==> config.mk <==
export PLATFORM = ihp-sg13g2
export DESIGN_NAME = jtpopeye_dma_ctrl
export DESIGN_NICKNAME = d
export VERILOG_FILES = /design/src/rtl/jtpopeye_dma_ctrl.sv
export SDC_FILE = /design/constraint.sdc
export NUM_CORES = 1
export LEC_CHECK = 0
export ABC_AREA = 1
export CAP_MARGIN = 25
export CORE_MARGIN = 24
export CORE_UTILIZATION = 65
export DETAILED_ROUTE_END_ITERATION = 8
export DONT_BUFFER_PORTS = 1
export PLACE_DENSITY = 0.93
export SYNTH_ARGS = -nofsm -noshare
export SYNTH_HDL_FRONTEND = slang
export SYNTH_SLANG_ARGS = --single-unit
==> constraint.sdc <==
create_clock -name clk -period 3.12 [get_ports clk]
set_input_delay 0.78 -clock clk [delete_from_list [all_inputs] [get_ports clk]]
set_output_delay 0.78 -clock clk [all_outputs]
set_load 0.05 [all_outputs]
==> src/rtl/jtpopeye_dma_ctrl.sv <==
// Sprite-DMA sequencer: on vertical blank, requests the Z80 bus, copies XFER_LEN
// steps from main RAM into object RAM, then releases the bus.
module jtpopeye_dma_ctrl #(
    parameter int XFER_LEN    = 1024,
    parameter int ACK_TIMEOUT = 255,
    parameter int FRAME_DIV   = 1
) (
    input  logic       clk,
    input  logic       rst,
    input  logic       cen,
    input  logic       VB,
    input  logic [1:0] H,
    input  logic       dma_en,
    input  logic       busak_n,
    output logic       busrq_n,
    output logic       dm_clr,
    output logic       dm_inc,
    output logic       dma_cs,
    output logic       dma_busy,
    output logic       dma_done,
    output logic       dma_tout
);
    localparam int CW = $clog2(XFER_LEN) + 1;

    typedef enum logic [2:0] {
        S_IDLE,
        S_REQ,
        S_XFER,
        S_HOLD,
        S_RELEASE
    } state_t;

    state_t          r_state;
    logic            r_vbl;
    logic [3:0]      r_div;
    logic [7:0]      r_timer;
    logic [CW-1:0]   r_cnt;
    logic            r_busrq_n;
    logic            r_clr;
    logic            r_done;
    logic            r_tout;

    logic            w_vb_rise;
    logic            w_start;
    logic            w_inc;
    logic            w_last;

    assign w_vb_rise = VB & ~r_vbl;
    assign w_start   = w_vb_rise & (r_div == 4'd0) & dma_en;
    // The first XFER cen cycle carries dm_clr, so the counter step is held off there.
    assign w_inc     = cen & (r_state == S_XFER) & ~busak_n & (H == 2'b10) & ~r_clr;
    assign w_last    = (r_cnt == CW'(XFER_LEN - 1));

    assign busrq_n  = r_busrq_n;
    assign dm_clr   = r_clr & cen;
    assign dm_inc   = w_inc;
    assign dma_cs   = (r_state == S_XFER) & ~busak_n & ~H[1];
    assign dma_busy = (r_state != S_IDLE);
    assign dma_done = r_done & cen;
    assign dma_tout = r_tout;

    always_ff @(posedge clk) begin
        if (rst) begin
            r_state   <= S_IDLE;
            r_vbl     <= 1'b1;
            r_div     <= 4'd0;
            r_timer   <= 8'd0;
            r_cnt     <= '0;
            r_busrq_n <= 1'b1;
            r_clr     <= 1'b0;
            r_done    <= 1'b0;
            r_tout    <= 1'b0;
        end else if (cen) begin
            r_vbl  <= VB;
            r_clr  <= 1'b0;
            r_done <= 1'b0;
            if (w_vb_rise)
                r_div <= (r_div == 4'(FRAME_DIV - 1)) ? 4'd0 : r_div + 4'd1;
            case (r_state)
                S_IDLE: begin
                    r_busrq_n <= 1'b1;
                    if (w_start) begin
                        r_state   <= S_REQ;
                        r_timer   <= 8'd0;
                        r_busrq_n <= 1'b0;
                        r_tout    <= 1'b0;
                    end
                end
                S_REQ: begin
                    if (!busak_n) begin
                        r_state <= S_XFER;
                        r_clr   <= 1'b1;
                        r_cnt   <= '0;
                    end else if (r_timer == 8'(ACK_TIMEOUT - 1)) begin
                        r_state   <= S_IDLE;
                        r_busrq_n <= 1'b1;
                        r_tout    <= 1'b1;
                    end else begin
                        r_timer <= r_timer + 8'd1;
                    end
                end
                S_XFER: begin
                    if (w_inc) begin
                        r_cnt <= r_cnt + CW'(1);
                        if (w_last) begin
                            r_state   <= S_RELEASE;
                            r_busrq_n <= 1'b1;
                        end
                    end else if (busak_n) begin
                        r_state <= S_HOLD;
                    end
                end
                S_HOLD: begin
                    if (!busak_n)
                        r_state <= S_XFER;
                end
                S_RELEASE: begin
                    if (busak_n) begin
                        r_state <= S_IDLE;
                        r_done  <= 1'b1;
                    end
                end
                default: begin
                    r_state   <= S_IDLE;
                    r_busrq_n <= 1'b1;
                end
            endcase
        end
    end
endmodule

=== Word level (Yosys, flattened, before mapping) ===
Index checks and enable logic that the tools add are counted.

* Memories: 0
* Latch bits: 0
* RAM bits: 0
* Register bits: 31
* Output and inout port bits: 7
* Memory bits (read-only): 0
* Input bits: 8

* Magnitude comparators: 0
* Div/mod/pow operators: 0
* Equality and inequality tests: 19
* Shifts and indexed selects: 0
* Multiply operators: 0
* Muxes and demuxes: 29
* Reduce and logical (&&, ||, !) cells: 12
* $add $sub $neg: 3
* Bitwise logic cells: 16

{| class="wikitable"
|+ Operators by type and width
! operator !! number
|-
| 2-to-1 mux 3 bit || 8
|-
| 2-to-1 mux 8 bit || 3
|-
| 2-to-1 mux 11 bit || 2
|-
| case mux 11 bit (2 select lines) || 1
|-
| inequality test 2 bit (second input constant) || 9
|-
| case mux 8 bit (2 select lines) || 1
|-
| case mux 3 bit (5 select lines) || 1
|-
| adder 11 x 1 -> 11 bit (second input constant) || 1
|-
| bitwise AND 1 bit || 11
|-
| == test 11 x 10 -> 1 bit (second input constant) || 1
|-
| 2-to-1 mux 1 bit || 10
|-
| AND reduction 5 bit || 2
|-
| inequality test 3 bit (second input constant) || 3
|-
| adder 8 x 1 -> 8 bit (second input constant) || 1
|-
| == test 8 bit (second input constant) || 1
|-
| AND reduction 7 bit || 1
|-
| == test 3 x 2 -> 1 bit (second input constant) || 2
|-
| AND reduction 6 bit || 1
|-
| inverter 1 bit || 5
|-
| adder 4 x 1 -> 4 bit (second input constant) || 1
|-
| logical NOT 4 bit || 1
|-
| 2-to-1 mux 4 bit || 1
|-
| case mux 1 bit (4 select lines) || 1
|-
| AND reduction 4 bit || 1
|-
| 9 further kinds || 10
|}

=== Depth between registers and ports, before layout ===
Gate-level depths: netlist of run 1.

* Depth in word-level cells: 7
* Depth in mapped cells: 11

=== Worst setup path after synthesis of run 1 ===
OpenSTA, ideal clock, no wires.

* Kind: input to output
* Start: in H[0]
* End: out dm_inc
* Setup slack: 1031 ps
* Stages: 4
* Arrival: 1309 ps
* Path through: nand2b_1 nor2_1 inv_1 nor3_2

* Longest elaborated chain between the ends: 3

{| class="wikitable"
|+ Ends and longest elaborated chain
! element !! line !! RTL
|-
| start: declaration || 12 || <nowiki>input logic [1:0] H,</nowiki>
|-
| == test 2 bit || 51 || <nowiki>assign w_inc = cen & (r_state == S_XFER) & ~busak_n & (H == 2'b10) & ~r_clr;</nowiki>
|-
| bitwise AND 1 bit (2 in a row) || 51 ||
|-
| end: declaration || 17 || <nowiki>output logic dm_inc,</nowiki>
|}

Every way passes these cells.

=== Final worst setup path of run 1 ===
* Start: reg r_state[0]
* End: out dma_cs

* Longest elaborated chain between the ends: 3

{| class="wikitable"
|+ Ends and longest elaborated chain
! element !! line !! RTL
|-
| start: declaration || 33 || <nowiki>state_t r_state;</nowiki>
|-
| start signal: assignment || 64 || <nowiki>r_state <= S_IDLE;</nowiki>
|-
| start signal: assignment || 83 || <nowiki>r_state <= S_REQ;</nowiki>
|-
| start signal: assignment || 91 || <nowiki>r_state <= S_XFER;</nowiki>
|-
| == test 3 x 2 -> 1 bit || 57 || <nowiki>assign dma_cs = (r_state == S_XFER) & ~busak_n & ~H[1];</nowiki>
|-
| bitwise AND 1 bit (2 in a row) || 57 ||
|-
| end: declaration || 18 || <nowiki>output logic dma_cs,</nowiki>
|}

Every way passes these cells.

==> run metrics, run 1 <==
status completed; post_cts resized 0; fin nets 284; Clock Latency Late Sink 0.21 ns; Final Worst Setup Slack 0.944 ns; #FFs+latches synth 31; Worst Setup End Kind output pin; vias per inst 5.76; Yosys Warn Count 1; dpl ws 0.962 ns; count of pins over their slew limit 0; drt wl/cell 18.8 µm; startpoint types register; crit-path max FO 6; Max Cap Violations 0; vias post-DR 1,585; IO Count 15; clk buf depth 2; Slew HR 72.5%; Die Area 0.0141 mm²; GRT Total Usage 5.46%; Seq pwr share 69.4%; most frequent cell after synthesis nand2_1; Final Hold Vio Count 0; fmax 0.460 GHz; TritonCTS clock tree built; H-Tree Depth 3; sequential fraction of the synthesis area 46.9%; Worst EP arrival 1.40 ns; Switching Power 128 µW; Num CTS Buffers 9; CP top delay family simple AND/OR/NAND/NOR gates; initial antenna violation count 0; drt pass-1 iters 5; number of global-route vias before repair 1,530; initial detailed-routing violation count 110; Synth Flop Type dfrbpq_1; synth top area cells dfrbpq_1, nand2_1, a21oi_1; Die Wd 119 µm; Worst Path Required 2.34 ns; CTS Hold Bufs 0; fraction of layout cells with a size suffix above 1 6.91%; post-CTS setup buffers 0; Die Ht 119 µm; switching share of power 16.3%; DRC Markers 0; clock share of power 24.5%; slowest cell delay on critical path 0.62 ns; Yosys cell types 24; post-synth top area share 46.9%; Finish-stage setup viols 0; CTS root buffer buf_4; P_leak 0.0923 µW; power share of the combinational group 6.1%; Mapped Area 0.00324 mm²; Rows 18; Slowest cell on crit path nor3_1; WHS 0.286 ns; Max IR drop VDD 1130 µV; max-fanout violation count 0; Final min period 2.18 ns; Synth-to-Final Area Change 9.97%; Initial Util 67.5%; largest net degree at the start of global routing 15; clock transition at the registers of the reported paths 0.03 ns; Least-Margin Pin Slew 0.689 ns; DRT Wirelength 5.17 mm; clk_skew 0.00321 ns; Synth Instances 235; pwr dens 222 mW/mm²; routability cong. 0.455; Post-DRT Antenna Nets 0; Pint 661 µW; DP HPWL 4.06 mm; grt ovf 0; Synth area leader dfrbpq_1; worst min-delay path class reg2reg; Well Taps 0; final setup TNS 0 ns; core area 0.00480 mm²; Crit path buffers/inverters 1; IO Port Bufs 0; commonest cells in the netlist nand2_1, inv_1, dfrbpq_1; Critical Path, Cell by Cell inv_1 > nand3_1 > nor3_1; Final period util 69.7%; Util after Layout 74.2%; Ant. Diodes 0; Sink Count 31; first-pass GRT wire length 8.66 mm; RSZ-0062 raised after global routing no; Setup CP Type reg2out; fill count 223; Post-Syn Area per Cell 13.8 µm²
==> power by group through the flow <==
stage	combinational [µW]	sequential, µW	clock [µW]
after floorplan	41.1	553	0
after global placement	45.4	554	0
after detailed placement	46.0	554	0
after CTS	46.3	548	200
after global routing	52.6	548	218
final	47.8	548	194
==> path summary, 6_finish.rpt <==
kind | slack, ns | from | depth (start not counted) | to
hold / removal | 0.29 | r_div[2] | 2 | r_div[2]
hold reg to reg | 0.29 | r_div[2] | 2 | r_div[2]
setup / recovery | 0.94 | r_state[0] | 3 | dma_cs
setup reg to reg | 1.33 | r_state[0] | 8 | r_cnt[1]
==> stage by stage <==
stage	total power (µW)	cell area, µm²	cells
6_report	790	3560	275
5_1_grt	819	3560	275
4_1_cts	795	3560	275
3_5_place_dp	600	3430	265
3_3_place_gp	599	3430	265
2_1_floorplan	594	3460	265
==> worst reg2reg max path, delay by kind of cell, from the launching register on <==
kind / cells / stage delay [ns]
AND/OR/NAND/NOR: 3 / 0.89
flip-flops: 1 / 0.19
AO/OA/AOI/OAI: 2 / 0.24
buffers and inverters: 3 / 0.32
==> metal layers <==
metal   vias to the layer above  wire (µm)  track usage (%)
Metal1                      845          -                -
Metal5                        -          0                0
Metal2                      689       2950             14.7
Metal3                       51       2030             7.96
Metal4                        0        192           0.0337
==> cells by family (layout without fill, tap and decap cells) <==
| family | after synthesis | after routing | share of synthesized area (%) |
|---|---|---|---|
| flops | 31 | 31 | 46.9 |
| simple gates | 118 | 118 | 31.1 |
| other cells | 1 | 31 | 0.224 |
| compound gates | 41 | 41 | 12.2 |
| buf+inv | 41 | 51 | 8.24 |
| xor+xnor | 3 | 3 | 1.34 |
==> sequential cells by signal, summed over array words and instances (netlist names) <==
signal and count:
r_cnt 11, r_timer 8, r_div 4, r_state 3, busrq_n 1, dma_tout 1
r_clr 1, r_done 1, r_vbl 1
==> cell type report <==
class                           count  area [µm²]  share of cell area [%]
Timing Repair Buffer                5        36.3                    1.02
Sequential cell                    31        1520                    42.6
Clock inverter                      1        5.44                   0.153
Clock buffer                        9         131                    3.67
Tie cell                           31         225                    6.32
Multi-Input combinational cell    162        1450                    40.6
Inverter                           36         200                    5.60
==> layout by cell type, fill, tap and decap left out <==
cell	Yosys	layout
a221oi_1	1	1
nor3_2	5	5
tiehi	1	31
nand2b_1	4	4
and3_1	2	2
a22oi_1	3	3
inv_2	2	2
buf_4	2	9
nor2_2	1	1
o21ai_1	10	10
nand4_1	3	3
nor2_1	29	29
nor2b_1	4	4
dfrbpq_1	31	31
buf_1	2	5
xnor2_1	3	3
nand3b_1	1	1
nor3_1	20	20
a21oi_1	25	25
inv_1	34	35
nand2_1	35	35
nand3_1	14	14
a21oi_2	2	2
Note: power is estimated with default switching activity, not from simulation.
==> inputs of run 2 (changes only) <==
Settings changed: CORE_UTILIZATION 65 to 56, PLACE_DENSITY 0.93 to 0.86.
Clock period 3.12 ns to 1.9 ns, I/O delays scaled along.
==> run metrics, run 2 (same netlist as run 1, synthesis figures left out) <==
Global Route Metal4 Usage 0.0596% (+0.026 points); Least-Margin Pin Slew 0.296 ns (-0.393 ns); Initial Util 59.5% (-8.0 points); Critical Path, Cell by Cell inv_1 > nand3_1 > nor3_2 > buf_1; Slowest cell on crit path buf_1; Largest Register r_cnt; Final min period 1.70 ns; Rows 19 (+1); slowest cell delay on critical path 0.29 ns (-0.33 ns); Die Area 0.0154 mm² (+9.4%); Slew HR 88.2% (+16 points); Sink Count 31 (unchanged); routability cong. 0.477 (+4.9%); Clock Latency Late Sink 0.22 ns (about the same); crit-path max FO 6 (unchanged); initial antenna violation count 0 (unchanged); Ant. Diodes 0 (unchanged); final setup TNS 0 ns (unchanged); post-CTS setup buffers 0 (unchanged); commonest cells after routing, fill and taps aside inv_1, nand2_1, dfrbpq_1, tiehi, nor2_1; fill count 292 (+31%); fmax 0.587 GHz; Metal2 Wirelength 3.07 mm (+4.2%); P_leak 0.126 µW (+36%); first-pass GRT wire length 8.70 mm (+0.42%); CTS root buffer buf_4; Worst Setup End Kind output pin; clk buf depth 2 (unchanged); grt ovf 0 (unchanged); number of global-route vias before repair 1,462 (-4.4%); Top Registers r_cnt x11, r_timer x8, r_div x4; Well Taps 0 (unchanged); post_cts resized 0 (unchanged); Final Worst Setup Slack 0.197 ns (-0.747 ns); global routing's busiest layer Metal2; status completed; grt Metal3 use 6.68% (-1.3 points); Finish-stage setup viols 0 (unchanged); H-Tree Depth 3 (unchanged); CP top delay family simple AND/OR/NAND/NOR gates; DP HPWL 4.22 mm (+4.0%); GRT Total Usage 5.09% (-0.37 points); Final period util 89.6%; IO Port Bufs 0 (unchanged); RSZ-0062 raised after global routing no; worst min-delay path class reg2reg; TritonCTS clock tree built; DRC Markers 0 (unchanged); Worst EP arrival 1.23 ns (-0.17 ns); core area 0.00545 mm² (+13%); Die Ht 124 µm (+4.6%); Final Hold Vio Count 0 (unchanged); fraction of layout cells with a size suffix above 1 6.86% (-0.050 points); Post-DRT Antenna Nets 0 (unchanged); Die Wd 124 µm (+4.6%); initial detailed-routing violation count 118 (+7.3%); IO Count 15 (unchanged); Crit path buffers/inverters 2 (+1); Num CTS Buffers 9 (unchanged); count of pins over their slew limit 0 (unchanged); Worst Path Required 1.42 ns (-0.92 ns); clk_skew 0.00463 ns (+0.00142 ns); pwr dens 365 mW/mm² (+65%); Synth-to-Final Area Change 10.4%; WL Metal4 277 µm (+44%); drt wl/cell 19.5 µm (+3.6%); GRT Metal2 Usage 14.6% (-0.084 points); fin cells 277 (+0.73%); Max Cap Violations 0 (unchanged); Metal3 wire len 2.00 mm (-1.5%); max-fanout violation count 0 (unchanged); DRT Wirelength 5.39 mm (+4.3%); CTS Hold Bufs 0 (unchanged); vias per inst 5.77 (+0.15%); startpoint types register; Max IR drop VDD 2280 µV (+100%); clock transition at the registers of the reported paths 0.04 ns (about the same); drt pass-1 iters 4 (-1); Setup CP Type reg2out; Placed Cells 267 (+0.75%); fin nets 286 (+0.70%); vias post-DR 1,599 (+0.88%); dpl ws 0.279 ns (-0.683 ns); largest net degree at the start of global routing 15 (unchanged); max FFs per register 11 (unchanged)
## run 2: changes by cell type in the layout (fill, tap and decap cells not counted), sizes merged
cell,delta
buf,+2
## run 2: cell type report
cell class                 count  area, µm²  share of cell area [%]
sequential                    31       1520                    42.5
tie                           31        225                    6.29
multi-input combinational    162       1450                    40.4
clock buffer                   9        131                    3.65
clock inverter                 1       5.44                   0.152
timing repair buffer           7       50.8                    1.42
inverter                      36        200                    5.58
## run 2: metal layers
layer | part of all wire [%] | vias up
Metal1 | - | 845
Metal2 | 57 | 701
Metal3 | 37 | 49
Metal4 | 5.1 | 4
Metal5 | 0.85 | -
## run 2: tightest hold or removal path, stage by stage (launching register included)
cell	delay (ns)
dfrbpq_1	0.18
a21oi_1	0.05
nor3_1	0.03
## run 2: worst paths after layout
check | startpoint | to | slack [ns] | cells past startpoint
max reg2reg | r_state[0] | r_state[0] | 0.45 | 8
max | r_state[0] | dm_inc | 0.20 | 4
min | r_div[2] | r_div[2] | 0.29 | 2
min reg2reg | r_div[2] | r_div[2] | 0.29 | 2
## run 2: where the power goes
part	total [µW]	internal, µW	switching, µW
sequential	900	890	9.92
combinational	77.5	21.3	56.2
clock	329	174	154
## run 2: through the flow
stage               instance area [µm²]  utilization (%)  hold WS, ns  power (µW)
floorplan                          3460                -        0.264         975
global placement                   3440             63.2        0.278         984
CTS                                3580             65.7        0.295        1310
finish                             3580             65.7        0.289        1310
detailed placement                 3440             63.2        0.284         986
global route                       3580             65.7        0.283        1360
==> inputs of run 3 (changes only) <==
Settings changed: CTS_BUF_LIST from default to sg13g2_buf_16.
==> run metrics, run 3 (same netlist as run 1, synthesis figures left out) <==
RSZ-0062 raised after global routing no; fin nets 286 (unchanged); max-fanout violation count 0 (unchanged); status completed; GRT Total Usage 5.27% (+0.18 points); clk buf depth 2 (unchanged); Final Hold Vio Count 0 (unchanged); drt pass-1 iters 4 (unchanged); largest net degree at the start of global routing 15 (unchanged); number of global-route vias before repair 1,465 (+0.21%); Final Worst Setup Slack 0.269 ns (+0.0722 ns); core area 0.00545 mm² (unchanged); dpl ws 0.279 ns (unchanged); global routing's busiest layer Metal2; Setup CP Type reg2out; Final period util 85.8% (-3.8 points); grt ovf 0 (unchanged); Num CTS Buffers 9 (unchanged); H-Tree Depth 3 (unchanged); Ant. Diodes 0 (unchanged); commonest cells after routing, fill and taps aside inv_1, nand2_1, dfrbpq_1, tiehi, nor2_1; P_leak 0.122 µW (-3.2%); WHS 0.287 ns (-0.00258 ns); Die Area 0.0154 mm² (unchanged); Worst Path Required 1.42 ns (about the same); Metal2 Wirelength 3.37 mm (+9.7%); CTS root buffer buf_16; crit-path max FO 6 (unchanged); worst reg2reg setup slack 0.44 ns (about the same); reg2reg start r_div[0]; Tot Pwr 1910 µW (+46%); Slowest cell on crit path buf_1; fill count 249 (-15%); HP Start r_div[2]; TritonCTS clock tree built; IO Count 15 (unchanged); Global Route Metal4 Usage 0.209% (+0.15 points); Post-DRT Antenna Nets 0 (unchanged); Slew HR 88.0% (-0.23 points); Largest Register r_cnt; DRT Wirelength 5.72 mm (+6.0%); count of pins over their slew limit 0 (unchanged); Metal3 wire len 2.02 mm (+1.2%); Die Wd 124 µm (unchanged); clk_skew 0.00381 ns (-0.000821 ns); GRT Metal2 Usage 15.6% (+1.0 points); post-CTS setup buffers 0 (unchanged); IO Port Bufs 0 (unchanged); initial detailed-routing violation count 115 (-2.5%); startpoint types register; fraction of layout cells with a size suffix above 1 6.86% (unchanged); Least-Margin Pin Slew 0.301 ns (+0.00574 ns); first-pass GRT wire length 9.12 mm (+4.8%); worst setup path startpoint r_state[0]; routability cong. 0.477 (unchanged); Final min period 1.63 ns (-0.0722 ns); worst min-delay path class reg2reg; CTS Hold Bufs 0 (unchanged); Die Ht 124 µm (unchanged); Max Cap Violations 0 (unchanged); post_cts resized 0 (unchanged); Initial Util 59.5% (unchanged); Finish-stage setup viols 0 (unchanged); DP HPWL 4.22 mm (unchanged); Synth-to-Final Area Change 19.0%; drt wl/cell 20.6 µm (+6.0%); Worst Setup End Kind output pin; fmax 0.613 GHz (+4.4%); Sink Count 31 (unchanged); Clock Latency Late Sink 0.16 ns (-0.06 ns); DRC Markers 0 (unchanged); multi-input logic area 0.00145 mm² (unchanged); max FFs per register 11 (unchanged); Rows 19 (unchanged); Util after Layout 70.8% (+5.1 points); Well Taps 0 (unchanged); Worst EP arrival 1.16 ns (-0.07 ns); WL Metal4 327 µm (+18%); Max IR drop VDD 6570 µV (+190%); clock transition at the registers of the reported paths 0.02 ns (-0.02 ns); grt Metal3 use 6.38% (-0.30 points); Sequential Area 0.00152 mm² (unchanged); Critical Path, Cell by Cell inv_1 > nand3_1 > nor3_2 > buf_1; final setup TNS 0 ns (unchanged); slowest cell delay on critical path 0.29 ns (about the same); initial antenna violation count 0 (unchanged); vias per inst 5.86 (+1.5%); vias post-DR 1,623 (+1.5%); pwr dens 495 mW/mm² (+35%); Top Registers r_cnt x11, r_timer x8, r_div x4
[run 3: critical path: cells and delay by family, from the launching register on]
family	cells	cell delay [ns]
flops	1	0.19
simple gates	2	0.42
buf+inv	2	0.38
[run 3: metrics by stage]
stage / cells / instance area (µm²)
6_report: 277 / 3850
4_1_cts: 277 / 3850
3_3_place_gp: 267 / 3440
2_1_floorplan: 265 / 3460
5_1_grt: 277 / 3850
3_5_place_dp: 267 / 3440
[run 3: cell type report]
class / count / area share [%]
Sequential cell: 31 / 39.4
Multi-Input combinational cell: 162 / 37.5
Clock buffer: 9 / 10.6
Tie cell: 31 / 5.84
Inverter: 36 / 5.18
Timing Repair Buffer: 7 / 1.32
Clock inverter: 1 / 0.141
[run 3: routing by layer]
| metal | up-vias | share of wire (%) |
|---|---|---|
| Metal5 | - | 0 |
| Metal4 | 0 | 5.7 |
| Metal3 | 65 | 35 |
| Metal2 | 715 | 59 |
| Metal1 | 843 | - |
[run 3: power breakdown]
group	internal (µW)	total (µW)	switching [µW]
Clock	687	923	236
Combinational	21.4	79.1	57.7
Sequential	894	904	9.95
Total	1600	1910	303
[run 3: path summary, 6_finish.rpt]
path,endpoint,cells after the start
worst max-delay path,dm_inc,4
worst min-delay path,r_div[2],2
worst max register to register,r_timer[1],12
worst min register to register,r_div[2],2
